[src/rtl/xmit_priority_sched.sv]
// Strict-priority frame scheduler with lo starvation guard, illegal-length drop and fixed IFG.
// Latency: ctrl_rd in N, first byte N+2; backpressure: tx_byte_rdy low holds the byte, drops ignore it.
module xmit_priority_sched #(
  parameter int MIN_LEN    = 64,
  parameter int MAX_LEN    = 1518,
  parameter int IFG_CYCLES = 12,
  parameter int STARVE_MAX = 4
) (
  input  logic        clk_sys,
  input  logic        reset,
  input  logic        hi_ctrl_valid,
  input  logic [23:0] hi_ctrl_in,
  output logic        hi_ctrl_rd,
  input  logic [7:0]  hi_data_in,
  output logic        hi_data_rd,
  input  logic        lo_ctrl_valid,
  input  logic [23:0] lo_ctrl_in,
  output logic        lo_ctrl_rd,
  input  logic [7:0]  lo_data_in,
  output logic        lo_data_rd,
  input  logic        tx_byte_rdy,
  output logic        tx_byte_valid,
  output logic [7:0]  tx_data,
  output logic        tx_sof,
  output logic        tx_eof,
  output logic [11:0] tx_tag,
  output logic        discard_en,
  output logic        busy
);
  typedef enum logic [2:0] {IDLE, LOAD, XMIT, DROP, GAP} state_t;

  localparam int SW = $clog2(STARVE_MAX + 2);
  localparam int GW = (IFG_CYCLES > 1) ? $clog2(IFG_CYCLES) : 1;
  localparam logic [SW-1:0] STREAK_MAX = SW'(STARVE_MAX);
  localparam logic [GW-1:0] IFG_LAST   = GW'((IFG_CYCLES > 0) ? IFG_CYCLES - 1 : 0);
  localparam state_t AFTER_FRAME = (IFG_CYCLES == 0) ? IDLE : GAP;

  state_t        state, state_nx;
  logic [11:0]   len_q, tag_q, byte_cnt;
  logic          sel_lo, first_q, data_rd;
  logic [SW-1:0] streak;
  logic [GW-1:0] ifg_cnt;
  logic          grant_any, grant_lo, len_bad, last_byte;

  assign grant_any = hi_ctrl_valid | lo_ctrl_valid;
  assign grant_lo  = lo_ctrl_valid & (~hi_ctrl_valid | (streak == STREAK_MAX));
  assign len_bad   = (len_q < 12'(MIN_LEN)) | (len_q > 12'(MAX_LEN));
  assign last_byte = (byte_cnt == 12'd1);
  assign busy      = (state != IDLE);

  always_comb begin
    state_nx      = state;
    hi_ctrl_rd    = 1'b0;
    lo_ctrl_rd    = 1'b0;
    data_rd       = 1'b0;
    tx_byte_valid = 1'b0;
    tx_data       = 8'h00;
    tx_sof        = 1'b0;
    tx_eof        = 1'b0;
    case (state)
      IDLE: begin
        // Gated by the reset pin so no pop can escape while reset is held.
        if (grant_any && reset) begin
          hi_ctrl_rd = ~grant_lo;
          lo_ctrl_rd = grant_lo;
          state_nx   = LOAD;
        end
      end
      LOAD: begin
        if (!len_bad)           state_nx = XMIT;
        else if (len_q == '0)   state_nx = AFTER_FRAME;
        else                    state_nx = DROP;
      end
      XMIT: begin
        tx_byte_valid = 1'b1;
        tx_data       = sel_lo ? lo_data_in : hi_data_in;
        tx_sof        = first_q;
        tx_eof        = last_byte;
        data_rd       = tx_byte_rdy;
        if (tx_byte_rdy && last_byte) state_nx = AFTER_FRAME;
      end
      DROP: begin
        data_rd = 1'b1;
        if (last_byte) state_nx = AFTER_FRAME;
      end
      GAP: begin
        if (ifg_cnt == IFG_LAST) state_nx = IDLE;
      end
      default: state_nx = IDLE;
    endcase
  end

  assign hi_data_rd = data_rd & ~sel_lo;
  assign lo_data_rd = data_rd & sel_lo;

  always_ff @(posedge clk_sys or negedge reset) begin
    if (!reset) begin
      state      <= IDLE;
      len_q      <= '0;
      tag_q      <= '0;
      byte_cnt   <= '0;
      sel_lo     <= 1'b0;
      first_q    <= 1'b0;
      streak     <= '0;
      ifg_cnt    <= '0;
      tx_tag     <= '0;
      discard_en <= 1'b0;
    end else begin
      state      <= state_nx;
      discard_en <= 1'b0;
      case (state)
        IDLE: begin
          if (grant_any) begin
            len_q  <= grant_lo ? lo_ctrl_in[11:0]  : hi_ctrl_in[11:0];
            tag_q  <= grant_lo ? lo_ctrl_in[23:12] : hi_ctrl_in[23:12];
            sel_lo <= grant_lo;
            // Streak only grows while lo is actually being held off.
            if (grant_lo || !lo_ctrl_valid) streak <= '0;
            else if (streak != STREAK_MAX)  streak <= streak + 1'b1;
          end
        end
        LOAD: begin
          byte_cnt <= len_q;
          tx_tag   <= tag_q;
          first_q  <= 1'b1;
          if (len_q == '0) discard_en <= 1'b1;
        end
        XMIT: begin
          if (tx_byte_rdy) begin
            byte_cnt <= byte_cnt - 1'b1;
            first_q  <= 1'b0;
          end
        end
        DROP: begin
          byte_cnt <= byte_cnt - 1'b1;
          if (last_byte) discard_en <= 1'b1;
        end
        GAP: begin
          ifg_cnt <= (ifg_cnt == IFG_LAST) ? '0 : ifg_cnt + 1'b1;
        end
        default: ;
      endcase
    end
  end
endmodule

[config.mk]
export PLATFORM = asap7
export DESIGN_NAME = xmit_priority_sched
export DESIGN_NICKNAME = d
export VERILOG_FILES = /design/src/rtl/xmit_priority_sched.sv
export SDC_FILE = /design/constraint.sdc
export NUM_CORES = 1
export LEC_CHECK = 0
export ABC_AREA = 1
export BUFFER_PORTS_ARGS = -buffer_cell BUFx2_ASAP7_75t_R
export CAP_MARGIN = 20
export CORE_ASPECT_RATIO = 0.75
export CORE_MARGIN = 2.5
export CORE_UTILIZATION = 55
export CORNER = TC
export CTS_BUF_LIST = BUFx16f_ASAP7_75t_R
export CTS_CLUSTER_SIZE = 24
export DETAILED_ROUTE_END_ITERATION = 7
export GPL_TIMING_DRIVEN = 0
export PLACE_DENSITY = 0.93
export SLEW_MARGIN = 10
export SYNTH_ARGS = -nofsm -noshare
export SYNTH_HDL_FRONTEND = slang
export SYNTH_SLANG_ARGS = --single-unit
[constraint.sdc]
# times in ps, capacitances in fF
create_clock -name clk_sys -period 320 [get_ports clk_sys]
set_clock_uncertainty 15 [all_clocks]
set_input_delay 48 -clock clk_sys [delete_from_list [all_inputs] [get_ports clk_sys]]
set_output_delay 48 -clock clk_sys [all_outputs]
set_load 2 [all_outputs]
After elaboration in Yosys (flattened, before gate mapping)
Index checks and enable logic that the tools add are counted.
Cells by class
  order comparisons: 2
  bitwise logic cells: 9
  $add $sub $neg: 3
  muxes and demuxes: 29
  reductions and logical operators: 15
  equal/unequal tests: 13
Operator list (count)
  $mux 12: 3
  $pmux 12 s3: 1
  $mux 3: 8
  $mux 8: 2
  $pmux 3 s5: 1
  $eq 12x1->1 const B: 1
  $gt 12x11->1 const B: 1
  $logic_not 12->1: 1
  $lt 12x7->1 const B: 1
  $sub 12x1->12 const B: 1
  $mux 1: 10
  $ne 2x2->1 const B: 5
  $eq 3x2->1 const B: 2
  $eq 3x3->1 const B: 2
  $pmux 1 s2: 3
  $reduce_and 2->1: 3
  $reduce_bool 3->1: 2
  $add 4x1->4 const B: 1
  $eq 4x4->1 const B: 1
  $mux 4: 1
  $reduce_and 4->1: 1
  $reduce_bool 2->1: 2
  $add 3x1->3 const B: 1
  $and 1x1->1: 3
  other kinds (9): 14
Word-level totals
  logic and storage cells: 81
  flip-flop bits (word level): 61
  bits of input ports: 69
  output and inout bits: 29

Depth between registers and ports, before layout
Gate-level depths: netlist of run 1.
  depth in word-level cells: 6
  depth in mapped cells: 9
  depth with buffers taken out: 9

Least setup slack after synthesis of run 1
Ideal clock, no wire load.
  path kind: flip-flop to output port
  from: register streak[0]
  to: output port hi_ctrl_rd
  path slack: 7.5 ps
  data arrival time: 249.5 ps
  required time: 257.0 ps
  stages on the path, launching flop included: 7
  path buffers: 1
  cell sequence: DFFASRHQNx1 > NAND2x1 > OAI21x1 > AND2x2 > INVx1 > BUFx2 > AND4x1
Between the ends
  word-level cells in the longest chain between the ends: 6
RTL lines
  from (decl): RTL line 41  | logic [SW-1:0] streak;
  from (signal assigned): RTL line 119  | else if (streak != STREAK_MAX) streak <= streak + 1'b1;
  $eq 3x3->1: RTL line 46  | assign grant_lo = lo_ctrl_valid & (~hi_ctrl_valid | (streak == STREAK_MAX));
  $or 1x1->1: RTL line 46
  $and 1x1->1: RTL line 46
  $not 1->1: RTL line 64  | hi_ctrl_rd = ~grant_lo;
  $mux 1: RTL line 63  | if (grant_any && reset) begin
  $mux 1: RTL line 60  | case (state)
  to (decl): RTL line 13  | output logic hi_ctrl_rd,
No other way between the ends.

Worst setup path in the final report of run 1
Same ends and word-level chain as after synthesis.

==> results of run 1 <==
## routing by layer
layer / global-route usage, % / wire (um) / share of wire (%)
M7: 0 / 0 / 0
M6: 0 / 0 / 0
M5: 4.17 / 108 / 7.0
M4: 4.01 / 243 / 16
M3: 14.3 / 693 / 45
M2: 16.1 / 492 / 32
## worst reg2reg max path, delay by kind of cell, from the launching register on
family	cells	stage delay, ps
buffers and inverters	3	100
AND/OR/NAND/NOR	2	63
AO/OA/AOI/OAI	2	48
flip-flops	1	68
## final cells by class
| class | count | share of cell area [%] |
|---|---|---|
| flip-flops and latches | 61 | 31.4 |
| plain buffers | 17 | 2.10 |
| tie cells | 61 | 3.62 |
| clock buffers | 9 | 3.92 |
| inverters | 59 | 3.86 |
| repair buffers | 129 | 14.2 |
| clock inverters | 7 | 0.554 |
| multi-input cells | 269 | 37.9 |
| well taps | 62 | 2.45 |
## stage by stage
stage / hold WS, ps / cells / setup TNS [ps] / area (sq um) / worst slack [ps]
6_report: 5.45 / 674 / -1.95 / 73.7 / -1.95
5_1_grt: 3.81 / 674 / -11.9 / 73.7 / -9.87
4_1_cts: 7.24 / 650 / -82.5 / 70.7 / -8.27
3_5_place_dp: 44.6 / 627 / -71.2 / 66.4 / -36.7
3_3_place_gp: 44.3 / 627 / -69.3 / 66.4 / -33.0
2_1_floorplan: 11.8 / 468 / 0 / 57.5 / 7.53
## worst max-delay path by stage
stage | startpoint | endpoint | slack [ps] | cells past startpoint
finish | streak[0] | hi_ctrl_rd | -2 | 7
global route | streak[0] | hi_ctrl_rd | -10 | 7
CTS | state[0] | tx_data[4] | -8 | 5
detailed placement | streak[0] | hi_ctrl_rd | -37 | 7
global placement | streak[0] | hi_ctrl_rd | -33 | 7
floorplan | streak[0] | hi_ctrl_rd | 8 | 6
## cells by family (layout without fill, tap and decap cells)
logic type	count (synthesis)	in the layout	synth area share, %
xor+xnor	3	3	0.877
buf+inv	77	221	7.47
flops	61	61	42.1
other cells	1	61	0.0797
compound gates	126	126	26.0
simple gates	140	140	23.5
## repair_timing
item / 4_1_cts / 5_1_grt
hold buffers: 0 / 1
setup endpoints to repair: 13 / 22
setup buffers: 7 / 22
resized for setup: 12 / 8
endpoints found under the hold margin: 0 / 10
pin swaps: 4 / 7
## synthesized netlist by cell type, drive strengths merged
cell       number
OR2             1
INV            59
AND3           18
NAND2          32
TIEHI           1
OAI22          15
AO21           42
AO22            1
AND4            4
AND2           33
BUF            18
OA22           10
OR3             2
AOI22           3
OR4             1
AOI21          11
NOR3            2
XOR2            3
OA21            8
NOR2           43
AOI211          1
AO32            1
NAND3           4
OAI21          34
DFFASRHQN      61
## layout by cell type, fill, tap and decap left out, types with 30 or more instances in the layout
cell type / Yosys / layout
OAI21x1: 34 / 34
NAND2x1: 30 / 30
INVx1: 56 / 55
BUFx3: 3 / 32
BUFx2: 15 / 108
AO21x1: 41 / 41
AND2x2: 33 / 32
DFFASRHQNx1: 61 / 61
NOR2x1: 43 / 42
TIEHIx1: 1 / 61
## report_power, final
part,internal (mW),total [mW],switching [mW],leakage (nW)
clock network,0.197,0.302,0.105,4.96
logic,0.361,0.801,0.440,39.0
registers,0.380,0.470,0.0906,10.6
## sequential cells by signal (all words and copies together), names as in the netlist
register    count
len_q          12
tag_q          12
tx_tag         12
ifg_cnt         4
streak          3
state           3
first_q         1
discard_en      1
sel_lo          1
byte_cnt       12
==> metrics.cfg, run 1 <==
[outcome]
outcome=complete, but fails checks
violations=negative setup slack

[timing]
setup_viol=1
setup_slack_ps=-1.95
grt_setup_unrepaired=yes
timing.fmax_ghz=3.11
maxSlewViolCount=0
hold_violations=0
slew_headroom_pct=77.8
worst_slew_pin_slew_ps=71.1
period_minus_slack_ps=322
min_period_over_period_pct=101

[die]
die_x_um=16.5
die_y_um=13.7
core_sq_um=95.8
initial_core_util_pct=57.3
die_area_sq_um=226
ios=98
num_rows=31

[finish]
multi_input_area_sq_um=28.0
nets=676
nFillCells=398
area.sequential_sq_um=23.1
syn_to_final_growth_pct=34.3
antenna_cells=0
final_core_util_pct=76.9
drive_above_1_share_pct=37.1

[critical_path]
worstReg2RegStart=state[2]
required_ps=257
critical-path-top-delay-family=simple AND/OR/NAND/NOR gates
crit_buf_inv=3
cp.arrival_ps=259
cp_slowest_cell=DFFASRHQNx1
end_kind=output pin
start_kind=flip-flop
crit_chain=NAND2x1, OAI21x1, AND2x4, INVx5, BUFx12f, AND4x1, BUFx3
slowest_delay_ps=64
worst-setup-path-type=reg2out
r2r_setup_slack_ps=6
r2r.worst_path.cells=7
worstPathMaxFanout=3
worstReg2RegEnd=len_q[10]

[synthesis]
yosysSeqAreaShare_pct=42.1
yosysTopAreaCell=DFFASRHQNx1
ys_ff_latch=61
syn_area_sq_um=54.9
netlist.area_leader.share_pct=42.1
yosysWarnings=1
synth_area_leaders=DFFASRHQNx1, OAI21x1, NOR2x1
yosysUniqueCellTypes=31
synth.avg_cell_area_sq_um=0.135
syn_inst=408

[placed_design]
io_buffer_count=97
gp_congestion=0.624
hpwl_mm=1.13

[drt]
drt-total-wl_mm=1.54
drt_iter0_markers=79
drc=0
viasPerCell=6.87
dr.pass1.iters=4
vias=4633
routedWlPerCell_um=2.28
ant_nets=0

[global_routing]
grt_max_degree=65
overflow=0
grt.total_usage_pct=7.83
grt_pass1_vias=4223
grt_pass1_wl_mm=2.22

[min_path]
min_path_cells=3
holdPathEnd=len_q[4]
hp-start=lo_ctrl_in[4]
min-delay-path-class=in2reg

[pwr]
ir_worst_vdd_v=0.00549
powerDensity_nw_per_um2=21300
p_leak_nw=54.6
power_mw=1.57

[clock_tree]
cts_buffers=9
cts_sinks=61
clkLatencyLatePin_ps=50
ctsHtreeMaxLevel=3
root_buffer=BUFx16f
clk_path_buf_depth=2
path_clk_slew_ps=10
cts_tree=built

[run]
max-cap-violations=0

No activity file was read; power rests on OpenSTA's default activity.
==> run 2, diff against run 1 <==
--- a/config.mk
+++ b/config.mk
@@ -17,6 +17,7 @@
 export DETAILED_ROUTE_END_ITERATION = 7
 export GPL_TIMING_DRIVEN = 0
 export PLACE_DENSITY = 0.93
+export REMOVE_ABC_BUFFERS = 1
 export SLEW_MARGIN = 10
 export SYNTH_ARGS = -nofsm -noshare
 export SYNTH_HDL_FRONTEND = slang
==> metrics.cfg, run 2 (same netlist as run 1, synthesis figures left out) <==
[outcome]
outcome=finished, final reports clean

[pwr]
power_mw=1.60
pwr-share-clk_pct=19.7
ir_worst_vdd_v=0.00712
combPwrFrac_pct=50.0
seq_power_share_pct=30.2
powerDensity_nw_per_um2=22100
p_int_mw=0.942
power.switching_mw=0.656
p_sw_share_pct=41.0
p_leak_nw=54.1

[timing]
worst_slew_pin_slew_ps=201
min_period_over_period_pct=98.8
timing.fmax_ghz=3.16
period_minus_slack_ps=316
hold_ws_ps=7.87
hold_violations=0
setup_slack_ps=3.70
setup_viol=0
grt_setup_unrepaired=yes
slew_headroom_pct=37.3
maxSlewViolCount=0

[global_routing]
overflow=0
grt.total_usage_pct=7.56
grt_max_degree=65
grt_pass1_wl_mm=2.19
grt_pass1_vias=4251

[drt]
drt-total-wl_mm=1.58
drc=0
vias=4667
viasPerCell=7.14
ant_nets=0
routedWlPerCell_um=2.41
dr.pass1.iters=4
drt_iter0_markers=147

[clock_tree]
root_buffer=BUFx16f
hold_buffers=0
cts_sinks=61
ctsHtreeMaxLevel=3
clkLatencyLatePin_ps=47
path_clk_slew_ps=11
clk_path_buf_depth=2
cts_buffers=9
cts_tree=built

[critical_path]
cp.arrival_ps=253
worstSetupStartpoint=byte_cnt[9]
worstPathMaxFanout=4
worst-setup-path-type=reg2out
r2r.worst_path.cells=5
worstReg2RegStart=state[0]
start_kind=flip-flop
end_kind=output pin
required_ps=257

[die]
num_rows=31
die_y_um=13.7
die_area_sq_um=226
die_x_um=16.5
core_sq_um=95.8
ios=98
initial_core_util_pct=57.3

[placed_design]
gp_congestion=0.567
hpwl_mm=1.04
io_buffer_count=97
preCtsSetupSlack_ps=-158

[finish]
final_common_cell=BUFx2
final_core_util_pct=75.5
syn_to_final_growth_pct=31.9
antenna_cells=0
drive_above_1_share_pct=35.1
layout_common_cells=BUFx2, DFFASRHQNx1, TIEHIx1
nets=656

[min_path]
hp-start=lo_ctrl_in[20]
min_path_cells=3
min-delay-path-class=in2reg

[run]
max-cap-violations=0

==> run 2: cell count changes in the layout (fill, tap and decap cells not counted), moves of 2 or more <==
| cell | previous run | this run |
|---|---|---|
| INVx1 | 55 | 53 |
| INVx2 | 6 | 3 |
| BUFx6f | 3 | 12 |
| AND2x6 | 0 | 2 |
| BUFx3 | 32 | 24 |
| AND3x4 | 2 | 0 |
| BUFx2 | 108 | 86 |
| INVx4 | 0 | 3 |
| INVx3 | 2 | 4 |
| BUFx16f | 11 | 9 |
==> run 2: layer usage <==
layer  wire (um)  track usage [%]  up-vias
M1             -                -     1643
M2           428             14.2     2437
M3           774             15.3      483
M4           236             3.21      102
M5           138             4.31        2
M6             0                0        0
M7             0                0        -
==> run 2: layout make-up <==
type                       count  area (sq um)
multi-input combinational    271          28.1
fill                         391          23.4
sequential                    61          23.1
timing repair buffer         123          10.2
inverter                      59          2.95
clock buffer                   9          2.89
tie                           61          2.67
tap                           62          1.81
clock inverter                 7         0.525
timing repair inverter         1        0.0875
==> run 2: worst max-delay path: stages, from the launching register on <==
cell,delay [ps]
DFFASRHQNx1,68
AND2x2,37
AND3x1,25
NAND3x1,33
NOR2x1,17
BUFx2,25
==> run 2: path summary, 6_finish.rpt <==
path	endpoint	slack [ps]
min in group asynchronous	tag_q[5]	13
max in group asynchronous	ifg_cnt[0]	224
setup reg to reg	streak[1]	11
setup / recovery	tx_eof	4
hold reg to reg	tag_q[1]	45
hold / removal	tag_q[8]	8
==> run 2: metrics by stage <==
step                      instance area, sq um  instances  TNS (ps)
after floorplan                           56.1        450     -2284
after global placement                    65.0        609     -4358
after detailed placement                  65.0        609     -4674
after CTS                                 70.3        639     -1.91
after global routing                      72.4        654     -35.1
final                                     72.4        654         0
==> run 2: power by group through the flow <==
stage / combinational, mW / sequential [mW] / clock (mW)
after global routing: 0.829 / 0.489 / 0.324
after CTS: 0.739 / 0.478 / 0.313
after floorplan: 0.577 / 0.466 / 0
final: 0.799 / 0.483 / 0.315
after detailed placement: 0.699 / 0.481 / 0
after global placement: 0.684 / 0.477 / 0
==> run 2: timing repair <==
item                       4_1_cts  5_1_grt
gates cloned                     2        1
resized for setup               19       22
pin swaps                        6        4
setup endpoints to repair       60       21
setup buffers                   12       14
==> run 3, diff against run 2 <==
--- a/config.mk
+++ b/config.mk
@@ -8,9 +8,11 @@
 export ABC_AREA = 1
 export BUFFER_PORTS_ARGS = -buffer_cell BUFx2_ASAP7_75t_R
 export CAP_MARGIN = 20
+export CELL_PAD_IN_SITES_DETAIL_PLACEMENT = 0
+export CELL_PAD_IN_SITES_GLOBAL_PLACEMENT = 1
 export CORE_ASPECT_RATIO = 0.75
 export CORE_MARGIN = 2.5
-export CORE_UTILIZATION = 55
+export CORE_UTILIZATION = 43
 export CORNER = TC
 export CTS_BUF_LIST = BUFx16f_ASAP7_75t_R
 export CTS_CLUSTER_SIZE = 24
==> metrics.cfg, run 3 (same netlist as run 1, synthesis figures left out) <==
[clock_tree]
root_buffer=BUFx16f
clkLatencyLatePin_ps=47
cts_sinks=61
path_clk_slew_ps=10
hold_buffers=0
ctsHtreeMaxLevel=3
cts_buffers=9
cts_tree=built
clk_path_buf_depth=2

[placed_design]
hpwl_mm=1.04
io_buffer_count=97
gp_congestion=0.561
placed_area_sq_um=65.3
placedCellCount=617

[die]
ios=98
die_y_um=14.8
core_sq_um=122
die_area_sq_um=267
initial_core_util_pct=44.8
num_rows=35
die_x_um=18.0

[finish]
final_core_util_pct=58.5
fin_area_sq_um=71.6
drive_above_1_share_pct=34.7
final_common_cell=BUFx2
antenna_cells=0
nets=652
layout_common_cells=BUFx2, DFFASRHQNx1, TIEHIx1
final_cells=658
nFillCells=635
syn_to_final_growth_pct=30.4

[drt]
routedWlPerCell_um=2.19
vias=4383
drt_iter0_markers=97
dr.pass1.iters=3
drt-total-wl_mm=1.44
drc=0
ant_nets=0
viasPerCell=6.66

[timing]
slew_headroom_pct=32.8
maxSlewViolCount=0
setup_slack_ps=-0.501
grt_setup_unrepaired=yes
hold_ws_ps=8.81
worst_slew_pin_slew_ps=215
setup_viol=1
min_period_over_period_pct=100
period_minus_slack_ps=321
hold_violations=0
timing.fmax_ghz=3.12

[critical_path]
worstPathMaxFanout=13
worst-setup-path-type=reg2out
slowest_delay_ps=66
cp_slowest_cell=DFFASRHQNx1
end_kind=output pin
cp.arrival_ps=258
critical-path-top-delay-family=simple AND/OR/NAND/NOR gates
required_ps=257
crit_buf_inv=2
crit_chain=NAND2x1, OAI21x1, AND2x6, INVx11, AND4x1, BUFx3
start_kind=flip-flop

[global_routing]
grt_pass1_vias=3977
grt_pass1_wl_mm=2.11
overflow=0
grt.total_usage_pct=6.31
grt_max_degree=65

[pwr]
p_int_mw=0.922
combPwrFrac_pct=49.5
pwr-share-clk_pct=19.6
powerDensity_nw_per_um2=21600
ir_worst_vdd_v=0.00618
seq_power_share_pct=30.9
p_sw_share_pct=40.3
p_leak_nw=51.5
power.switching_mw=0.623

[outcome]
violations=negative setup slack
outcome=complete, but fails checks

[run]
max-cap-violations=0

[min_path]
min-delay-path-class=in2reg

[run 3: cell types whose count changed in the layout (fill, tap and decap cells not counted), sizes merged]
cell,previous run,this run
BUF,132,127
AND2,33,34
[run 3: repair_timing]
action,4_1_cts,5_1_grt
cloned,1,3
gates resized for setup,21,3
pin swaps,6,6
endpoints found under the setup margin,60,30
setup buffers,12,9
[run 3: metrics by stage]
step                total power [mW]  setup TNS [ps]  worst slack (ps)
CTS                             1.52           -7.17             -5.01
finish                          1.55          -0.501            -0.501
detailed placement              1.18           -4829              -158
floorplan                       1.04           -2284             -86.7
global placement                1.17           -4619              -157
global route                    1.60           -8.69             -7.84
[run 3: cell type report]
class	count	area, sq um	share of cell area [%]
Multi-Input combinational cell	272	28.2	39.5
Sequential cell	61	23.1	32.3
Timing Repair Buffer	118	9.17	12.8
Inverter	59	2.95	4.11
Clock buffer	9	2.89	4.03
Tie cell	61	2.67	3.73
Tap cell	70	2.04	2.85
Clock inverter	7	0.423	0.591
Timing Repair inverter	1	0.0875	0.122
[run 3: routing by layer]
layer	part of all wire (%)	routed length, um	global-route usage, %	vias to the layer above
M4	11	162	2.72	97
M6	0	0	0	0
M1	-	-	-	1636
M7	0	0	0	-
M5	12	170	4.58	0
M3	45	645	11.4	301
M2	32	466	12.6	2349
[run 3: final timing paths]
| kind | from | to | slack (ps) | depth (start not counted) |
|---|---|---|---|---|
| hold reg to reg | tag_q[0] | tag_q[0] | 44 | 1 |
| min in group asynchronous | reset | tag_q[5] | 12 | 1 |
| hold / removal | lo_ctrl_in[18] | tag_q[6] | 9 | 3 |
| max in group asynchronous | reset | byte_cnt[9] | 216 | 1 |
| setup / recovery | streak[1] | hi_ctrl_rd | -0.5 | 6 |
| setup reg to reg | state[1] | byte_cnt[4] | 17 | 9 |
[run 3: power by group through the flow]
stage	sequential [mW]	clock [mW]	combinational [mW]
after floorplan	0.466	0	0.577
after global placement	0.478	0	0.689
after detailed placement	0.480	0	0.700
after CTS	0.477	0.305	0.738
after global routing	0.484	0.312	0.805
final	0.477	0.303	0.766
[run 3: tightest hold or removal path, stage by stage]
cell,delay (ps)
BUFx2,15
NOR2x1,10
OAI22x1,8
